Note: the PDK is modified. The flow below ran on IHP SG13G2 with a modified .lib file, in which the cells' delays, pin capacitances and power were randomly rescaled. The results are therefore not those of the original IHP SG13G2. The other PDK files (.lef, .gds, wire RC) are unchanged.

--- src/rtl/param_offset_accumulator.sv ---
// Multi-channel accumulator: each accepted transaction adds in_data + OFFSET to the
// selected channel and presents the new value on a registered valid/ready output.
module param_offset_accumulator #(
  parameter int WIDTH    = 32,
  parameter int OFFSET   = 2,
  parameter int CHANNELS = 4,
  parameter int SATURATE = 0,
  localparam int CH_W    = (CHANNELS > 1) ? $clog2(CHANNELS) : 1
) (
  input  logic             clk,
  input  logic             rst,
  input  logic             in_valid,
  output logic             in_ready,
  input  logic [CH_W-1:0]  in_ch,
  input  logic [WIDTH-1:0] in_data,
  input  logic             clr,
  output logic             out_valid,
  input  logic             out_ready,
  output logic [CH_W-1:0]  out_ch,
  output logic [WIDTH-1:0] out_sum,
  output logic             out_ovf
);

  localparam logic [CH_W:0]    CH_LIMIT   = (CH_W + 1)'(CHANNELS);
  localparam logic [WIDTH+1:0] OFFSET_EXT = (WIDTH + 2)'(OFFSET);

  // Returns {overflow, result}; two guard bits hold the carry of both additions.
  function automatic logic [WIDTH:0] add_offset(input logic [WIDTH-1:0] base,
                                                input logic [WIDTH-1:0] data);
    logic [WIDTH+1:0] s;
    logic [WIDTH:0]   r;
    s = {2'b00, base} + {2'b00, data} + OFFSET_EXT;
    if (s[WIDTH+1:WIDTH] == 2'b00) begin
      r = {1'b0, s[WIDTH-1:0]};
    end else if (SATURATE != 0) begin
      r = {1'b1, {WIDTH{1'b1}}};
    end else begin
      r = {1'b1, s[WIDTH-1:0]};
    end
    return r;
  endfunction

  logic [WIDTH-1:0] acc_r [CHANNELS];
  logic [WIDTH-1:0] acc_rd_s;
  logic [WIDTH-1:0] base_s;
  logic [WIDTH-1:0] result_s;
  logic             ovf_s;
  logic             in_range_s;
  logic             accept_s;
  logic             write_s;

  assign in_ready = !out_valid || out_ready;
  assign accept_s = in_valid && in_ready;

  // Guarded accumulator read and next-value arithmetic; out-of-range channels read zero.
  always_comb begin
    acc_rd_s = '0;
    for (int i = 0; i < CHANNELS; i++) begin
      acc_rd_s = acc_rd_s | ({WIDTH{in_ch == CH_W'(i)}} & acc_r[i]);
    end
    in_range_s            = ({1'b0, in_ch} < CH_LIMIT);
    write_s               = accept_s && in_range_s;
    base_s                = clr ? '0 : acc_rd_s;
    {ovf_s, result_s}     = add_offset(base_s, in_data);
  end

  // Accumulator bank: clear zeroes every channel, an accepted write wins on its own channel.
  always_ff @(posedge clk or posedge rst) begin
    if (rst) begin
      for (int i = 0; i < CHANNELS; i++) begin
        acc_r[i] <= '0;
      end
    end else begin
      for (int i = 0; i < CHANNELS; i++) begin
        if (write_s && (in_ch == CH_W'(i))) begin
          acc_r[i] <= result_s;
        end else if (clr) begin
          acc_r[i] <= '0;
        end
      end
    end
  end

  // Output register: load on in-range accept, drop on retire, otherwise hold.
  always_ff @(posedge clk or posedge rst) begin
    if (rst) begin
      out_valid <= 1'b0;
      out_ch    <= '0;
      out_sum   <= '0;
      out_ovf   <= 1'b0;
    end else if (write_s) begin
      out_valid <= 1'b1;
      out_ch    <= in_ch;
      out_sum   <= result_s;
      out_ovf   <= ovf_s;
    end else if (out_ready) begin
      out_valid <= 1'b0;
    end
  end

endmodule

--- config.mk ---
export PLATFORM = ihp-sg13g2
export DESIGN_NAME = param_offset_accumulator
export DESIGN_NICKNAME = d
export VERILOG_FILES = /design/src/rtl/param_offset_accumulator.sv
export SDC_FILE = /design/constraint.sdc
export NUM_CORES = 1
export LEC_CHECK = 0
export BUFFER_PORTS_ARGS = -buffer_cell sg13g2_buf_2
export CAP_MARGIN = 5
export CELL_PAD_IN_SITES_DETAIL_PLACEMENT = 1
export CELL_PAD_IN_SITES_GLOBAL_PLACEMENT = 2
export CORE_ASPECT_RATIO = 0.6
export CORE_UTILIZATION = 42
export CTS_CLUSTER_DIAMETER = 50
export DETAILED_ROUTE_END_ITERATION = 10
export GPL_TIMING_DRIVEN = 0
export LIB_FILES = /design/modified/sg13g2_stdcell_typ_1p20V_25C.lib
export PLACE_DENSITY_LB_ADDON = 0.1
export REMOVE_ABC_BUFFERS = 1
export SKIP_CTS_REPAIR_TIMING = 1
export SYNTH_ARGS = -nofsm -noshare
export SYNTH_HDL_FRONTEND = slang
export SYNTH_SLANG_ARGS = --single-unit
export TNS_END_PERCENT = 50
--- constraint.sdc ---
create_clock -name clk -period 7 [get_ports clk]
set_input_delay 1.4 -clock clk [delete_from_list [all_inputs] [get_ports clk]]
set_output_delay 1.4 -clock clk [all_outputs]
set_load 0.05 [all_outputs]
--- ihp-sg13g2_excerpts/config.mk ---
# Some lines of ihp-sg13g2/config.mk
# The design's config.mk overrides what is set with ?=.
export DONT_USE_CELLS += \
sg13g2_lgcp_1 \
sg13g2_sighold \
sg13g2_slgcp_1 \
sg13g2_dfrbp_2
export IO_PLACER_V ?= Metal2
export IO_PLACER_H ?= Metal3
export MIN_ROUTING_LAYER    ?= Metal2
export MAX_ROUTING_LAYER    ?= Metal5
--- ihp-sg13g2_excerpts/tech.lef ---
# Some lines of ihp-sg13g2/lef/sg13g2_tech.lef
LAYER Metal1
  TYPE ROUTING ;
  DIRECTION HORIZONTAL ;
  PITCH 0.42 ;
  WIDTH 0.16 ;
END Metal1
LAYER Metal2
  TYPE ROUTING ;
  DIRECTION VERTICAL ;
  PITCH 0.48 ;
  WIDTH 0.20 ;
END Metal2
LAYER Metal3
  TYPE ROUTING ;
  DIRECTION HORIZONTAL ;
  PITCH 0.42 ;
  WIDTH 0.20 ;
END Metal3
LAYER Metal4
  TYPE ROUTING ;
  DIRECTION VERTICAL ;
  PITCH 0.48 ;
  WIDTH 0.20 ;
END Metal4
LAYER Metal5
  TYPE ROUTING ;
  DIRECTION HORIZONTAL ;
  PITCH 0.42 ;
  WIDTH 0.20 ;
END Metal5
# Some lines of ihp-sg13g2/lef/sg13g2_stdcell.lef
SITE CoreSite
  CLASS CORE ;
  SIZE 0.48 BY 3.78 ;
END CoreSite
--- ihp-sg13g2_excerpts/setRC.tcl ---
# Some lines of ihp-sg13g2/setRC.tcl
# kohm/um and pF/um, for estimates until the routed wires are extracted.
set_layer_rc -layer Metal2 -resistance 2.53519E-03 -capacitance 1.69121E-04
set_layer_rc -layer Metal3 -resistance 1.54329E-03 -capacitance 1.82832E-04
set_layer_rc -layer Metal4 -resistance 6.31424E-04 -capacitance 1.66454E-04
set_layer_rc -layer Metal5 -resistance 6.84051E-04 -capacitance 8.57431E-05
set_wire_rc -signal -resistance 2.07259E-03 -capacitance 1.73072E-04
set_wire_rc -clock -resistance 2.48603E-03 -capacitance 1.44812E-04
--- ihp-sg13g2_excerpts/modified/cells.lib ---
/* modified .lib (not the original values) */
/* An excerpt, not the whole library; the values are the modified ones that the flow read. Cells:
   for some kinds of gate, the type with the most total area after synthesis of the first run. Some
   cells of the worst setup path after synthesis of the first run are included. Delay tables are
   given for some arcs of that path, cut to the rows and columns near its slews and loads. Of an
   arc's conditions, only those that set its delay on the path are kept. Further tables are
   examples, with their first few index points only. Other cells, attributes and tables are omitted.
   */
/* /design/modified/sg13g2_stdcell_typ_1p20V_25C.lib (modified) */
library (sg13g2_stdcell_typ_1p20V_25C) {
  delay_model : table_lookup;
  capacitive_load_unit (1,pf);
  leakage_power_unit : "1pW";
  time_unit : "1ns";
  voltage_unit : "1V";
  nom_voltage : 1.2;
  power_lut_template (POWER_7x7ds1) {
    variable_1 : input_transition_time;
    variable_2 : total_output_net_capacitance;
  }
  lu_table_template (TIMING_DELAY_7x7ds1) {
    variable_1 : input_net_transition;
    variable_2 : total_output_net_capacitance;
  }
  power_lut_template (passive_POWER_7x1ds1) {
    variable_1 : input_transition_time;
  }
  cell (sg13g2_a21o_2) {
    area : 14.5152;
    pin (X) {
      direction : "output";
      function : "((A1*A2)+B1)";
      timing () {
        related_pin : "A2";
        timing_sense : positive_unate;
        timing_type : combinational;
        when : "!B1";
        cell_rise (TIMING_DELAY_7x7ds1) {
          index_1 ("0.174, 0.3294");
          index_2 ("0.001, 0.0468");
          values ( \
            "0.238058, 0.36421", \
            "0.299642, 0.430957" \
          );
        }
      }
    }
    pin (A1) {
      direction : "input";
      capacitance : 0.00284076;
    }
    pin (A2) {
      direction : "input";
      capacitance : 0.00283453;
    }
    pin (B1) {
      direction : "input";
      capacitance : 0.00269356;
    }
  }
  cell (sg13g2_a21oi_1) {
    area : 9.072;
    cell_leakage_power : 104.174;
    pin (Y) {
      direction : "output";
      function : "!((A1*A2)+B1)";
    }
    pin (A1) {
      direction : "input";
      capacitance : 0.00295364;
    }
    pin (A2) {
      direction : "input";
      capacitance : 0.0029885;
    }
    pin (B1) {
      direction : "input";
      capacitance : 0.00282072;
    }
  }
  cell (sg13g2_and2_1) {
    area : 9.072;
    cell_leakage_power : 104.584;
    pin (X) {
      direction : "output";
      function : "(A*B)";
      timing () {
        related_pin : "A";
        timing_sense : positive_unate;
        timing_type : combinational;
        cell_rise (TIMING_DELAY_7x7ds1) {
          index_1 ("0.0186, 0.0966");
          index_2 ("0.001, 0.0234");
          values ( \
            "0.0828719, 0.168853", \
            "0.123109, 0.210306" \
          );
        }
      }
    }
    pin (A) {
      direction : "input";
      capacitance : 0.00231373;
    }
    pin (B) {
      direction : "input";
      capacitance : 0.00230787;
    }
  }
  cell (sg13g2_buf_1) {
    area : 7.2576;
    cell_leakage_power : 135.69;
    pin (X) {
      direction : "output";
      function : "A";
    }
    pin (A) {
      direction : "input";
      capacitance : 0.00205968;
    }
  }
  cell (sg13g2_buf_16) {
    area : 45.36;
    pin (X) {
      direction : "output";
      function : "A";
      timing () {
        related_pin : "A";
        timing_sense : positive_unate;
        timing_type : combinational;
        cell_rise (TIMING_DELAY_7x7ds1) {
          index_1 ("0.0186, 0.0966");
          index_2 ("0.001, 0.3744, 0.624");
          values ( \
            "0.102424, 0.237794, 0.318425", \
            "0.171306, 0.30886, 0.389322" \
          );
        }
      }
    }
    pin (A) {
      direction : "input";
      capacitance : 0.0155154;
    }
  }
  cell (sg13g2_dfrbpq_1) {
    area : 48.9888;
    cell_leakage_power : 607.514;
    pin (Q) {
      direction : "output";
      function : "IQ";
      timing () {
        related_pin : "CLK";
        timing_sense : non_unate;
        timing_type : rising_edge;
        cell_rise (TIMING_DELAY_7x7ds1) {
          index_1 ("0.0186, 0.0966");
          index_2 ("0.001, 0.0234");
          values ( \
            "0.223526, 0.316825", \
            "0.277253, 0.371374" \
          );
        }
      }
    }
    pin (CLK) {
      direction : "input";
      capacitance : 0.00238192;
      internal_power () {
        rise_power (passive_POWER_7x1ds1) {
          index_1 ("0.0186, 0.0966, 0.174");
          values ( \
            "0.0177853, 0.0171634, 0.0172059" \
          );
        }
      }
    }
    pin (D) {
      direction : "input";
      capacitance : 0.00122087;
    }
    pin (RESET_B) {
      direction : "input";
      capacitance : 0.00437453;
    }
    ff (IQ,IQN) {
      clear : "RESET_B'";
      clocked_on : "CLK";
      next_state : "D";
    }
  }
  cell (sg13g2_inv_1) {
    area : 5.4432;
    cell_leakage_power : 50.4026;
    pin (Y) {
      direction : "output";
      function : "!(A)";
      timing () {
        related_pin : "A";
        timing_sense : negative_unate;
        timing_type : combinational;
        cell_rise (TIMING_DELAY_7x7ds1) {
          index_1 ("0.0186, 0.0966");
          index_2 ("0.001, 0.0234");
          values ( \
            "0.0386616, 0.159606", \
            "0.0748868, 0.239473" \
          );
        }
      }
    }
    pin (A) {
      direction : "input";
      capacitance : 0.00229396;
    }
  }
  cell (sg13g2_mux2_2) {
    area : 19.9584;
    pin (X) {
      direction : "output";
      function : "(!S*A0)+(S*A1)";
      timing () {
        related_pin : "S";
        timing_sense : negative_unate;
        timing_type : combinational;
        when : "(A0 * !A1)";
        cell_fall (TIMING_DELAY_7x7ds1) {
          index_1 ("0.0186, 0.0966");
          index_2 ("0.001, 0.0468");
          values ( \
            "0.275131, 0.410313", \
            "0.332505, 0.46812" \
          );
        }
      }
    }
    pin (A0) {
      direction : "input";
      capacitance : 0.00282752;
    }
    pin (A1) {
      direction : "input";
      capacitance : 0.00293278;
    }
    pin (S) {
      direction : "input";
      capacitance : 0.00514302;
    }
  }
  cell (sg13g2_mux4_1) {
    area : 38.1024;
    cell_leakage_power : 516.122;
    pin (X) {
      direction : "output";
      function : "(A0*(!S0*!S1))+(A1*(S0*!S1))+(A2*(!S0*S1))+(A3*(S0*S1))";
    }
    pin (A0) {
      direction : "input";
      capacitance : 0.00283805;
    }
    pin (A1) {
      direction : "input";
      capacitance : 0.00281493;
    }
    pin (A2) {
      direction : "input";
      capacitance : 0.00283667;
    }
    pin (A3) {
      direction : "input";
      capacitance : 0.00289967;
    }
    pin (S0) {
      direction : "input";
      capacitance : 0.00841376;
    }
    pin (S1) {
      direction : "input";
      capacitance : 0.00511841;
    }
  }
  cell (sg13g2_nand3_1) {
    area : 9.072;
    cell_leakage_power : 70.6197;
    pin (Y) {
      direction : "output";
      function : "!(A*B*C)";
      timing () {
        related_pin : "A";
        timing_sense : negative_unate;
        timing_type : combinational;
        cell_rise (TIMING_DELAY_7x7ds1) {
          index_1 ("0.0186, 0.0966, 0.174");
          index_2 ("0.001, 0.0234, 0.039");
          values ( \
            "0.033048, 0.115309, 0.171088", \
            "0.0635895, 0.170755, 0.228326", \
            "0.0787448, 0.214815, 0.279021" \
          );
        }
      }
      internal_power () {
        related_pin : "C";
        rise_power (POWER_7x7ds1) {
          index_1 ("0.0186, 0.0966");
          index_2 ("0.001, 0.0234");
          values ( \
            "0.00279404, 0.0028082", \
            "0.00254182, 0.00268145" \
          );
        }
      }
    }
    pin (A) {
      direction : "input";
      capacitance : 0.00285097;
    }
    pin (B) {
      direction : "input";
      capacitance : 0.0029794;
    }
    pin (C) {
      direction : "input";
      capacitance : 0.00294938;
    }
  }
  cell (sg13g2_nor2_1) {
    area : 7.2576;
    cell_leakage_power : 75.4604;
    pin (Y) {
      direction : "output";
      function : "!(A+B)";
    }
    pin (A) {
      direction : "input";
      capacitance : 0.00310149;
    }
    pin (B) {
      direction : "input";
      capacitance : 0.00297744;
    }
  }
  cell (sg13g2_nor4_2) {
    area : 21.7728;
    pin (Y) {
      direction : "output";
      function : "!(A+B+C+D)";
      timing () {
        related_pin : "A";
        timing_sense : negative_unate;
        timing_type : combinational;
        cell_fall (TIMING_DELAY_7x7ds1) {
          index_1 ("0.0966, 0.174, 0.3294, 0.6408");
          index_2 ("0.001, 0.0468");
          values ( \
            "0.100679, 0.216441", \
            "0.1346, 0.2784", \
            "0.182006, 0.373408", \
            "0.246564, 0.512823" \
          );
        }
      }
    }
    pin (A) {
      direction : "input";
      capacitance : 0.00587406;
    }
    pin (B) {
      direction : "input";
      capacitance : 0.0058315;
    }
    pin (C) {
      direction : "input";
      capacitance : 0.0057855;
    }
    pin (D) {
      direction : "input";
      capacitance : 0.00564465;
    }
  }
  cell (sg13g2_o21ai_1) {
    area : 9.072;
    cell_leakage_power : 83.5824;
    pin (Y) {
      direction : "output";
      function : "!((A1+A2)*B1)";
      timing () {
        related_pin : "A1";
        timing_sense : negative_unate;
        timing_type : combinational;
        cell_rise (TIMING_DELAY_7x7ds1) {
          index_1 ("0.0966, 0.174, 0.3294, 0.6408");
          index_2 ("0.001, 0.0234, 0.039");
          values ( \
            "0.113464, 0.304678, 0.43277", \
            "0.135522, 0.33768, 0.466241", \
            "0.166814, 0.39808, 0.532038", \
            "0.210704, 0.498649, 0.649414" \
          );
        }
      }
      internal_power () {
        related_pin : "B1";
        rise_power (POWER_7x7ds1) {
          index_1 ("0.0186, 0.0966");
          index_2 ("0.001, 0.0234");
          values ( \
            "0.00179519, 0.00233957", \
            "0.00163261, 0.00208938" \
          );
        }
      }
    }
    pin (A1) {
      direction : "input";
      capacitance : 0.0030344;
    }
    pin (A2) {
      direction : "input";
      capacitance : 0.00300654;
    }
    pin (B1) {
      direction : "input";
      capacitance : 0.00288867;
    }
  }
  cell (sg13g2_or3_1) {
    area : 12.7008;
    cell_leakage_power : 87.7846;
    pin (X) {
      direction : "output";
      function : "(A+B+C)";
    }
    pin (A) {
      direction : "input";
      capacitance : 0.00233481;
    }
    pin (B) {
      direction : "input";
      capacitance : 0.00227487;
    }
    pin (C) {
      direction : "input";
      capacitance : 0.00216277;
    }
  }
  cell (sg13g2_or4_2) {
    area : 16.3296;
    pin (X) {
      direction : "output";
      function : "(A+B+C+D)";
      timing () {
        related_pin : "A";
        timing_sense : positive_unate;
        timing_type : combinational;
        cell_fall (TIMING_DELAY_7x7ds1) {
          index_1 ("0.0186, 0.0966, 0.174");
          index_2 ("0.001, 0.0468");
          values ( \
            "0.32902, 0.478588", \
            "0.366192, 0.515491", \
            "0.393911, 0.543684" \
          );
        }
      }
    }
    pin (A) {
      direction : "input";
      capacitance : 0.00231113;
    }
    pin (B) {
      direction : "input";
      capacitance : 0.00224562;
    }
    pin (C) {
      direction : "input";
      capacitance : 0.00221715;
    }
    pin (D) {
      direction : "input";
      capacitance : 0.00214025;
    }
  }
  cell (sg13g2_xnor2_1) {
    area : 14.5152;
    cell_leakage_power : 177.238;
    pin (Y) {
      direction : "output";
      function : "!(A^B)";
      timing () {
        related_pin : "A";
        timing_sense : positive_unate;
        timing_type : combinational;
        when : "B";
        cell_fall (TIMING_DELAY_7x7ds1) {
          index_1 ("0.0966, 0.174");
          index_2 ("0.001, 0.0234, 0.039");
          values ( \
            "0.173976, 0.332021, 0.437036", \
            "0.212184, 0.371008, 0.475908" \
          );
        }
      }
    }
    pin (A) {
      direction : "input";
      capacitance : 0.00500339;
    }
    pin (B) {
      direction : "input";
      capacitance : 0.0045286;
    }
  }
}
(results with the modified .lib)
---- Yosys cells after proc, flatten, opt, wreduce, memory -nomap -nowiden ----
Cells that the tools add are included.
word-level totals
  flip-flop bits (word level) ............. 164
  input bits .............................. 39
  output and inout port bits .............. 37
  logic and storage cells ................. 43
cells by class
  multiplexer cells ....................... 9
  reduce and logical (&&, ||, !) cells .... 14
  equal/unequal tests ..................... 3
  $add $sub $neg .......................... 2
  bitwise logic cells ..................... 7
operators by type and width
  cell                                                 count
  two-way mux 32 bit                                   6
  bitwise AND 32 bit                                   4
  OR 32 bit                                            3
  adder 33 x 2 -> 34 bit, second input constant        1
  adder 32 x 32 -> 33 bit                              1
  two-way mux 33 bit                                   1
  nonzero test 2 bit                                   5
  logical AND 1 bit                                    5
  equality test 2 bit, second input constant           2
  zero test 2 bit                                      2
  equality test 2 x 1 -> 1 bit, second input constant  1
  two-way mux 1 bit                                    2
  zero test 1 bit                                      1
  logical OR 1 bit                                     1

---- Longest topological paths before layout ----
Gate-level depths: netlist of the first run.
  depth in word-level cells ............... 11
  depth in mapped cells ................... 18
  depth with buffers taken out ............ 14

---- Least setup slack after synthesis of the first run ----
No wires, ideal clock.
  kind .................................... input to register
  from .................................... in in_ch[0]
  to ...................................... reg acc_r[56] in the netlist's numbering
  path buffers ............................ 3
  setup time .............................. 0.198 ns
  required time ........................... 6.802 ns
  slack ................................... 1.418 ns
  data arrival time ....................... 5.384 ns
  stages on the path ...................... 17
  cell sequence ........................... buf_16 > buf_16 > mux2_2 > a22oi_1 > buf_8 > xnor2_1 > mux2_1 > a221oi_1 > a21o_2 > a21oi_2 > or4_2 > a221oi_1 > nor4_2 > o21ai_1 > a22oi_1 > xnor2_1 > o21ai_1
on the way
  cells in the longest elaborated chain, start to end .. 10
  elaborated cells on any way between the ends .. 18
  those cells by class .................... add/sub: 2; eq/ne: 3; mux: 3; bitwise: 7; reduce/logical: 3
ends and longest elaborated chain
  what                                                                    RTL line  source
  start: declaration                                                      14        input logic [CH_W-1:0] in_ch,
  equality test 2 x 1 -> 1 bit / zero test 2 bit (equally long branches)  59        acc_rd_s = acc_rd_s | ({WIDTH{in_ch == CH_W'(i)}} & acc_r[i]);
  bitwise AND 32 bit                                                      59
  OR 32 bit (3 in a row)                                                  59
  two-way mux 32 bit                                                      63        base_s = clr ? '0 : acc_rd_s;
  adder 32 x 32 -> 33 bit                                                 32        s = {2'b00, base} + {2'b00, data} + OFFSET_EXT;
  adder 33 x 2 -> 34 bit                                                  32
  two-way mux 33 bit                                                      33        if (s[WIDTH+1:WIDTH] == 2'b00) begin
  two-way mux 32 bit                                                      75        if (write_s && (in_ch == CH_W'(i))) begin
  end signal: indexed assignment                                          76        acc_r[i] <= result_s;
  end: declaration                                                        43        logic [WIDTH-1:0] acc_r [CHANNELS];
Parallel ways exist; a longest one is shown, timed or not.
A chain may end at the register's enable or synchronous reset.

---- Worst setup path in the final report of the first run ----
  from .................................... in clr
  to ...................................... reg out_sum[31]
on the way
  cells in the longest elaborated chain, start to end .. 4
ends and longest elaborated chain
  what                     RTL line  source
  start: declaration       16        input logic clr,
  two-way mux 32 bit       63
  adder 32 x 32 -> 33 bit  32
  adder 33 x 2 -> 34 bit   32
  two-way mux 33 bit       33
  end signal: assignment   94        out_sum <= result_s;
  end: declaration         20        output logic [WIDTH-1:0] out_sum,
Every way passes these cells.

---- The excerpt's cells in the synthesized netlist of the first run ----
instances and area
  cell type         count  total area (um^2)
  dfrbpq_1          164    8034.2
  o21ai_1           191    1732.8
  nand3_1           136    1233.8
  mux4_1            28     1066.9
  xnor2_1           55     798.3
  buf_1             69     500.8
  nor2_1            54     391.9
  a21oi_1           42     381.0
  and2_1            29     263.1
  buf_16            5      226.8
  inv_1             19     103.4
  or3_1             8      101.6
  mux2_2            5      99.8
  nor4_2            3      65.3
  or4_2             2      32.7
  a21o_2            1      14.5
  other types (26)  322    3595.5
  total             1133   18642.3

---- Worst setup path after synthesis of the first run, arc by arc ----
No wires, ideal clock.
start of the path
  kind .................................... input to register
  arrival at the input port ............... 1.4000 ns
arc by arc
  cell type  pins     edges         input transition (ns)  fanout  output load (pF)  cell delay (ns)
  buf_16     A -> X   rise -> rise  0.0000                 4       0.0459            0.1022
  buf_16     A -> X   rise -> rise  0.0449                 10      0.0924            0.1589
  mux2_2     S -> X   rise -> fall  0.0690                 1       0.0030            0.3181
  a22oi_1    A2 -> Y  fall -> rise  0.0635                 1       0.0079            0.1904
  buf_8      A -> X   rise -> rise  0.1754                 6       0.0197            0.2310
  xnor2_1    B -> Y   rise -> rise  0.0565                 5       0.0193            0.2815
  mux2_1     S -> X   rise -> fall  0.3073                 1       0.0029            0.3870
  a221oi_1   B1 -> Y  fall -> rise  0.0676                 2       0.0059            0.2493
  a21o_2     A2 -> X  rise -> rise  0.2287                 1       0.0060            0.2738
  a21oi_2    A2 -> Y  rise -> fall  0.0592                 2       0.0045            0.1004
  or4_2      A -> X   fall -> fall  0.0913                 3       0.0087            0.3888
  a221oi_1   A2 -> Y  fall -> rise  0.0876                 2       0.0081            0.3327
  nor4_2     A -> Y   rise -> fall  0.2724                 5       0.0162            0.2222
  o21ai_1    A1 -> Y  fall -> rise  0.1518                 1       0.0031            0.1477
  a22oi_1    A2 -> Y  rise -> fall  0.0947                 1       0.0050            0.1525
  xnor2_1    A -> Y   fall -> fall  0.1725                 5       0.0145            0.3074
  o21ai_1    A1 -> Y  fall -> rise  0.1888                 1       0.0012            0.1404
end of the path
  data arrival time ....................... 5.3844 ns
  required time ........................... 6.8023 ns
  slack ................................... 1.4179 ns

(results with the modified .lib)
==> results_dict.tcl, run 1 <==
set metrics [dict create \
    antenna_cells 0 \
    violations "fanout limit" \
    ant_nets 0 \
    io_buffers 75 \
    fin_crit_ns 6.634 \
    layoutNonFillerInstCount 1301 \
    fmaxAchievable_ghz 0.1507 \
    grt_pass1_wl_um 69370 \
    required_ns 7.57 \
    finalCritPeriodShare 0.9477 \
    r2r_cells 15 \
    finClkSkew_ns 0.01002 \
    rrSetupSlack_ns 1.95 \
    vdd_drop_max_v 0.002161 \
    cp_max_fo 8 \
    synth_area_um2 18640 \
    synth.top_cell.area_share 0.4310 \
    nets 1338 \
    drv_fanout 1 \
    final_common_cell "o21ai_1" \
    grt_max_degree 17 \
    syn_inst 1133 \
    tightest_slew_ns 0.6570 \
    vias_per_cell 6.769 \
    synth.distinct_cells 42 \
    grt_usage 0.09804 \
    die_height_um 198.2 \
    area_growth_pct 11.53 \
    hp-class "reg2reg" \
    worst_path_max_delay_cell "a221oi_1" \
    grt_pass1_vias 9629 \
    drt-initial-drc-count 331 \
    register_area_um2 8034 \
    clk_latency_ns 0.76 \
    p_per_area_nw_per_um2 179.9 \
    hold_ws_ns 0.3994 \
    ys_ff_latch 164 \
    start_kind "input pin" \
    path_clk_slew_ns 0.05 \
    htreeDepth 5 \
    timing.rr.end "out_sum[31]" \
    routed_wl_um 44940 \
    gp_congestion 0.5035 \
    clock_path_buffers 3 \
    cts_tree "done" \
    yosysSeqAreaShare 0.4310 \
    endpoint_kind "flop" \
    synthTopCellsByArea "dfrbpq_1, o21ai_1, nand3_1" \
    finalSetupViolCount 0 \
    routedWlPerCell_um 34.54 \
    fillerInstances 2880 \
    hold_viol_final 0 \
    cap_violations 0 \
    synth_largest_area_cell "dfrbpq_1" \
    startpoint "clr" \
    max_stage_delay_ns 0.50 \
    dr_total_vias 8807 \
    maxSlewHeadroom 0.7380 \
    fp.dieW_um 307.0 \
    path_class "in2reg" \
    cts_made_buffers 49 \
    cp.arrival_ns 7.21 \
    dp_hpwl_um 34530 \
    drcViolationCount 0 \
    die_area_um2 60840 \
    drv_slew 0 \
    outcome "finished with violations" \
    firstDrtPassIters 4 \
    synth_warnings 1 \
    core_um2 43130 \
    io_pins 76 \
    multi_input_area_um2 9377 \
    start_util 0.4322 \
    crit_top_cell "buf_1" \
    cts-root-buf "buf_8" \
    total_power_mw 3.740 \
    gr-total-overflow 0 \
    num_rows 42 \
    most-common-layout-cells "o21ai_1, dfrbpq_1, nand3_1" \
    dp.cells 1238 \
    num_tap_cells 0 \
    r2r_start "acc_r[35]" \
    antenna_found_initial 0 \
    path_cells "buf_2 > buf_1 > buf_2 > inv_4 > buf_1 > buf_1 > buf_1 > a21oi_1 > nor3_1 > a21oi_1 > nor2_1 > a221oi_1 > or4_1 > a21oi_2 > a221oi_1 > a21o_1 > a21oi_2 > nor4_2 > xnor2_1 > buf_2 > mux2_1" \
    endpoint "out_sum[31]" \
    utilization 0.4821 \
    clock_sinks 164 \
    layout-drive-gt1-share 0.1291 \
    synth.avg_cell_area_um2 16.45 \
    p_leak_nw 1034 \
    synthFlopType "dfrbpq_1" \
    fin_setup_tns_ns 0 \
]
==> flip-flops by register name, summed over array words and instances, names as in the netlist <==
register / count
out_ovf: 1
out_ch: 2
out_sum: 32
out_valid: 1
acc_r: 128
==> metrics by stage <==
stage,cell area (um2),setup WS (ns)
after floorplan,17510,0.4990
after global placement,18190,-2.260
after detailed placement,19130,-1.208
after CTS,20680,-0.4259
after global routing,20790,-0.03366
final,20790,0.3660
==> power by group <==
group          total, mW  switching [mW]  internal (mW)
sequential          2.21          0.0249           2.18
clock               1.15           0.298          0.850
combinational      0.383           0.232          0.150
==> kinds of logic after synthesis <==
family / share of synthesized area
flops: 0.4310
simple gates: 0.2054
buf+inv: 0.06686
compound gates: 0.1451
mux: 0.08399
xor+xnor: 0.06774
==> layout make-up <==
type / count / share of cell area
multi-input cells: 849 / 0.4510
flip-flops and latches: 164 / 0.3864
repair buffers: 215 / 0.08307
clock buffers: 53 / 0.07408
inverters: 20 / 0.005497
==> worst min path at each step <==
| stage | slack [ns] | endpoint | cells past startpoint | startpoint |
|---|---|---|---|---|
| floorplan | 0.38 | acc_r[65] | 2 | acc_r[65] |
| global placement | 0.38 | out_sum[13] | 2 | out_sum[13] |
| detailed placement | 0.39 | out_sum[14] | 2 | out_sum[14] |
| CTS | 0.41 | out_sum[14] | 2 | out_sum[14] |
| global route | 0.43 | out_sum[21] | 2 | out_sum[21] |
| finish | 0.40 | out_sum[13] | 2 | out_sum[13] |
==> worst max-delay path: cells and delay by family <==
kind                   cells  cell delay [ns]
XOR/XNOR                   1             0.21
buffers and inverters      8             2.09
AND/OR/NAND/NOR            4             1.03
AO/OA/AOI/OAI              7             2.26
multiplexers               1             0.21
==> synthesized netlist by cell type, types with 5 or more instances <==
master	instances
and2_1	29
dfrbpq_1	164
nand2_1	90
buf_1	69
nand2b_1	17
a221oi_1	11
and3_1	12
a22oi_1	18
nor2b_1	23
o21ai_1	191
xor2_1	32
mux2_2	5
buf_16	5
xnor2_1	55
a21o_1	14
nor3_1	19
or2_1	8
a21oi_1	42
nor2_1	54
buf_4	5
nand3_1	136
mux2_1	22
buf_2	10
buf_8	9
or3_1	8
mux4_1	28
inv_1	19
==> per-layer routing <==
metal / routed length, um / GRT usage / up-vias
Metal1: - / - / 4494
Metal2: 21650 / 0.2131 / 4255
Metal3: 22970 / 0.1812 / 58
Metal4: 324 / 0 / 0
Metal5: 0 / 0 / -
Note: power is estimated with default switching activity, not from simulation.
==> run 2, diff against run 1 <==
- BUFFER_PORTS_ARGS: -buffer_cell sg13g2_buf_2 -> -buffer_cell sg13g2_buf_1
- CTS_CLUSTER_SIZE: default -> 5
(results with the modified .lib)
==> results_dict.tcl, run 2 (synthesis results as in run 1) <==
set metrics [dict create \
    hold_viol_final 0 \
    crit_family "compound AO/OA/AOI/OAI gates" \
    fillerInstances 2900 \
    worst_path_max_delay_cell "a221oi_1" \
    vdd_drop_max_v 0.003203 \
    num_rows 42 \
    grt_pass1_wl_um 69570 \
    core_um2 43130 \
    largest_reg_flops 128 \
    outcome "finished with violations" \
    fp.dieW_um 307.0 \
    p_per_area_nw_per_um2 181.1 \
    tightest_slew_ns 0.9001 \
    drv_fanout 1 \
    cts-root-buf "buf_8" \
    fmaxAchievable_ghz 0.1520 \
    finClkSkew_ns 0.01593 \
    gp_congestion 0.5050 \
    regMostFlops "acc_r" \
    firstDrtPassIters 4 \
    p_sw_uw 566.7 \
    routed_wl_um 45020 \
    maxSlewHeadroom 0.6410 \
    required_ns 7.57 \
    endpoint_kind "flop" \
    antenna_cells 0 \
    place_area_um2 18980 \
    finalCritPeriodShare 0.9398 \
    clk_latency_ns 0.76 \
    place_ws_ns -1.528 \
    die_height_um 198.2 \
    drcViolationCount 0 \
    drt-initial-drc-count 342 \
    fin_crit_ns 6.579 \
    hp-class "reg2reg" \
    nets 1337 \
    most-common-layout-cells "buf_1, o21ai_1, dfrbpq_1" \
    antenna_found_initial 0 \
    routedWlPerCell_um 34.63 \
    ant_nets 0 \
    cp_num_buf_inv 5 \
    grt_max_degree 17 \
    vias_per_cell 6.788 \
    design_area_um2 20660 \
    die_area_um2 60840 \
    max_stage_delay_ns 0.51 \
    combPwrFrac 0.100 \
    cap_violations 0 \
    htreeDepth 5 \
    dp_hpwl_um 34640 \
    cts_tree "done" \
    path_class "in2reg" \
    finalSetupViolCount 0 \
    sequentialPowerShare 0.590 \
    switching_share 0.1515 \
    violations "fanout limit" \
    p_int_mw 3.173 \
    grt_usage 0.09840 \
    clock_sinks 164 \
    path_cells "buf_1 > buf_4 > buf_1 > buf_2 > nor2_1 > a22oi_1 > nor3_2 > a21oi_1 > nor2_1 > a221oi_1 > or4_1 > a21oi_2 > a221oi_1 > a21o_1 > a21oi_2 > nor4_2 > xnor2_1 > buf_2 > mux2_1" \
    grt_pass1_vias 9713 \
    clock_path_buffers 3 \
    p_leak_nw 1033 \
    dr_total_vias 8825 \
    num_tap_cells 0 \
    area_growth_pct 10.82 \
    start_kind "input pin" \
    io_pins 76 \
    final_common_cell "buf_1" \
    reg_top3 "acc_r (128), out_sum (32), out_ch (2)" \
    drv_slew 0 \
    cts_made_buffers 49 \
    gr-total-overflow 0 \
    setup_slack_ns 0.4214 \
    path_clk_slew_ns 0.05 \
    start_util 0.4322 \
    cp.arrival_ns 7.15 \
    io_buffers 75 \
    p_clk_frac 0.310 \
    cp_max_fo 8 \
    layout-drive-gt1-share 0.06846 \
]
[run 2: power by group through the flow]
stage,Combinational (mW),Clock [mW],Sequential [mW]
after global placement,0.371,0,2.29
after CTS,0.370,1.17,2.21
after detailed placement,0.369,0,2.24
after global routing,0.407,1.22,2.21
final,0.373,1.16,2.21
after floorplan,0.186,0,2.32
[run 2: layer usage]
| metal | vias up | routed length [um] | GRT usage |
|---|---|---|---|
| Metal5 | - | 2 | 0 |
| Metal1 | 4494 | - | - |
| Metal4 | 2 | 349 | 0 |
| Metal3 | 63 | 23300 | 0.1860 |
| Metal2 | 4266 | 21370 | 0.2086 |
[run 2: path summary, 6_finish.rpt]
kind,startpoint,to,slack (ns),cells past startpoint
setup / recovery,clr,acc_r[95],0.42,19
hold / removal,out_sum[23],out_sum[23],0.40,2
setup reg to reg,acc_r[98],acc_r[95],1.94,15
hold reg to reg,out_sum[23],out_sum[23],0.40,2
max in group asynchronous,rst,acc_r[38],3.76,6
min in group asynchronous,rst,acc_r[107],1.82,3
[run 2: cell type report]
type                    count  area, um2  area share
repair buffers            214       1609     0.07790
clock buffers              53       1540     0.07456
inverters                  20      114.3    0.005533
flip-flops and latches    164       8034      0.3889
multi-input cells         849       9362      0.4531
[run 2: metrics by stage]
step	TNS [ns]	total power [mW]	instances	hold WS, ns	utilization
floorplan	0	2.508	1033	0.3760	-
global placement	-715.81	2.659	1108	0.3783	0.4186
detailed placement	-64.55	2.608	1236	0.3868	0.4401
CTS	-10.56	3.745	1289	0.4060	0.4759
global route	-0.1258	3.835	1300	0.4299	0.4790
finish	0	3.741	1300	0.4015	0.4790
[run 2: tightest hold or removal path, stage by stage, from the launching register on]
cell and delay [ns]:
dfrbpq_1 0.26, nand2_1 0.05, o21ai_1 0.05
==> run 3, diff against run 2 <==
- ABC_AREA: default -> 1
- CORE_UTILIZATION: 42 -> 39
(results with the modified .lib)
==> results_dict.tcl, run 3 <==
set metrics [dict create \
    rrSetupSlack_ns 1.36 \
    setup_slack_ns 0.6342 \
    cts_tree "done" \
    cap_violations 0 \
    path_clk_slew_ns 0.05 \
    finalCritPeriodShare 0.9094 \
    clock_sinks 164 \
    start_util 0.3987 \
    sequentialPowerShare 0.599 \
    syn_inst 1233 \
    ys_ff_latch 164 \
    die_area_um2 60050 \
    p_leak_nw 1040 \
    fillerInstances 3073 \
    clock_path_buffers 3 \
    yosys-top-cells-count "nand2_1, o21ai_1, dfrbpq_1" \
    fp.dieW_um 304.9 \
    antenna_cells 0 \
    drv_slew 0 \
    grt_usage 0.09708 \
    dp.cells 1360 \
    rsz0062_at_grt "false" \
    worst_path_max_delay_cell "buf_1" \
    start_kind "input pin" \
    fin_crit_ns 6.366 \
    grt_pass1_wl_um 66360 \
    num_rows 42 \
    p_clk_frac 0.313 \
    io_buffers 75 \
    most-common-layout-cells "nand2_1, o21ai_1, buf_1" \
    cp_max_fo 8 \
    total_power_mw 3.696 \
    p_int_mw 3.137 \
    cp.arrival_ns 6.91 \
    num_tap_cells 0 \
    combPwrFrac 0.087 \
    final_common_cell "nand2_1" \
    synthSimpleGateAreaFrac 0.2435 \
    largest_reg_flops 128 \
    violations "fanout limit" \
    clk_latency_ns 0.75 \
    switching_share 0.1509 \
    area_growth_pct 12.93 \
    layoutNonFillerInstCount 1413 \
    p_sw_uw 557.9 \
    vias_per_cell 5.967 \
    path_class "in2reg" \
    finalSetupViolCount 0 \
    hp-class "reg2reg" \
    crit_top_cell "nand2_2" \
    synth_warnings 1 \
    p_per_area_nw_per_um2 192.0 \
    gp_congestion 0.4889 \
    synth_xor_xnor_area_share 0.04768 \
    synth_compound_area_frac 0.1442 \
    synth.top_cell.area_share 0.4713 \
    hold_viol_final 0 \
    dr_total_vias 8432 \
    register_area_um2 8034 \
    required_ns 7.54 \
    synthMuxAreaShare 0 \
    multi_input_area_um2 7423 \
    antenna_found_initial 0 \
    reg_top3 "acc_r (128), out_sum (32), out_ch (2)" \
    maxSlewHeadroom 0.7659 \
    io_pins 76 \
    routed_wl_um 43960 \
    utilization 0.4503 \
    synth_area_um2 17050 \
    drv_fanout 1 \
    synthTopCellsByArea "dfrbpq_1, nand2_1, o21ai_1" \
    vdd_drop_max_v 0.004847 \
    synth.distinct_cells 27 \
    max_stage_delay_ns 0.58 \
    drcViolationCount 0 \
    yosysMostFrequentCell "nand2_1" \
    routedWlPerCell_um 31.11 \
    synth_comb_area_leader "simple AND/OR/NAND/NOR gates" \
    grt_max_degree 17 \
    fmaxAchievable_ghz 0.1571 \
    cts_made_buffers 49 \
    ant_nets 0 \
    gr-total-overflow 0 \
    tightest_slew_ns 0.5869 \
    endpoint_kind "flop" \
    synth.avg_cell_area_um2 13.83 \
    synth_largest_area_cell "dfrbpq_1" \
    regMostFlops "acc_r" \
    firstDrtPassIters 4 \
    grt_pass1_vias 9180 \
    layout-drive-gt1-share 0.08493 \
    yosysSeqAreaShare 0.4713 \
    outcome "finished with violations" \
    cts-root-buf "buf_8" \
    dp_hpwl_um 34080 \
    nets 1450 \
    synthFlopType "dfrbpq_1" \
    htreeDepth 5 \
    place_ws_ns -0.3059 \
    finClkSkew_ns 0.009059 \
    die_height_um 196.9 \
    core_um2 42750 \
    drt-initial-drc-count 354 \
]
==> run 3: cell families (layout without fill, tap and decap cells) <==
kind of cell / count (synthesis) / count (layout)
AND/OR/NAND/NOR: 523 / 523
XOR/XNOR: 56 / 56
AO/OA/AOI/OAI: 269 / 269
flip-flops: 164 / 164
buffers and inverters: 221 / 401
==> run 3: final cells by class <==
| cell class | instances | area share |
|---|---|---|
| Sequential cell | 164 | 0.4173 |
| Inverter | 168 | 0.04901 |
| Timing Repair Buffer | 180 | 0.06805 |
| Clock buffer | 53 | 0.08002 |
| Multi-Input combinational cell | 848 | 0.3856 |
==> run 3: through the flow <==
step / TNS [ns] / instance area, um2 / hold WS [ns]
after floorplan: 0 / 16400 / 0.3748
after global placement: -685.36 / 16940 / 0.3880
after detailed placement: -10.20 / 17710 / 0.3941
after CTS: 0 / 19250 / 0.4147
after global routing: 0 / 19250 / 0.4295
final: 0 / 19250 / 0.4064
==> run 3: critical path: cells and delay by family <==
kind / cells / cell delay (ns)
simple gates: 25 / 2.55
buf+inv: 5 / 1.82
xor+xnor: 2 / 0.71
compound gates: 3 / 0.42
==> run 3: power by group through the flow <==
stage / logic [mW] / clock network [mW] / registers (mW)
final: 0.322 / 1.16 / 2.22
after CTS: 0.327 / 1.16 / 2.22
after floorplan: 0.153 / 0 / 2.33
after detailed placement: 0.325 / 0 / 2.25
after global routing: 0.356 / 1.21 / 2.22
after global placement: 0.307 / 0 / 2.29
==> run 3: final timing paths <==
path / cells past startpoint / to / start
min reg2reg: 2 / out_sum[6] / out_sum[6]
min in group asynchronous: 3 / acc_r[76] / rst
max in group asynchronous: 6 / acc_r[30] / rst
max reg2reg: 16 / acc_r[91] / out_valid
max: 35 / acc_r[91] / in_ch[0]
min: 2 / out_sum[6] / out_sum[6]
==> run 3: metal layers <==
layer | vias up | wire (um) | global-route usage
Metal5 | - | 13 | 0
Metal4 | 4 | 436 | 0
Metal3 | 83 | 22020 | 0.1767
Metal2 | 3988 | 21490 | 0.2147
Metal1 | 4357 | - | -
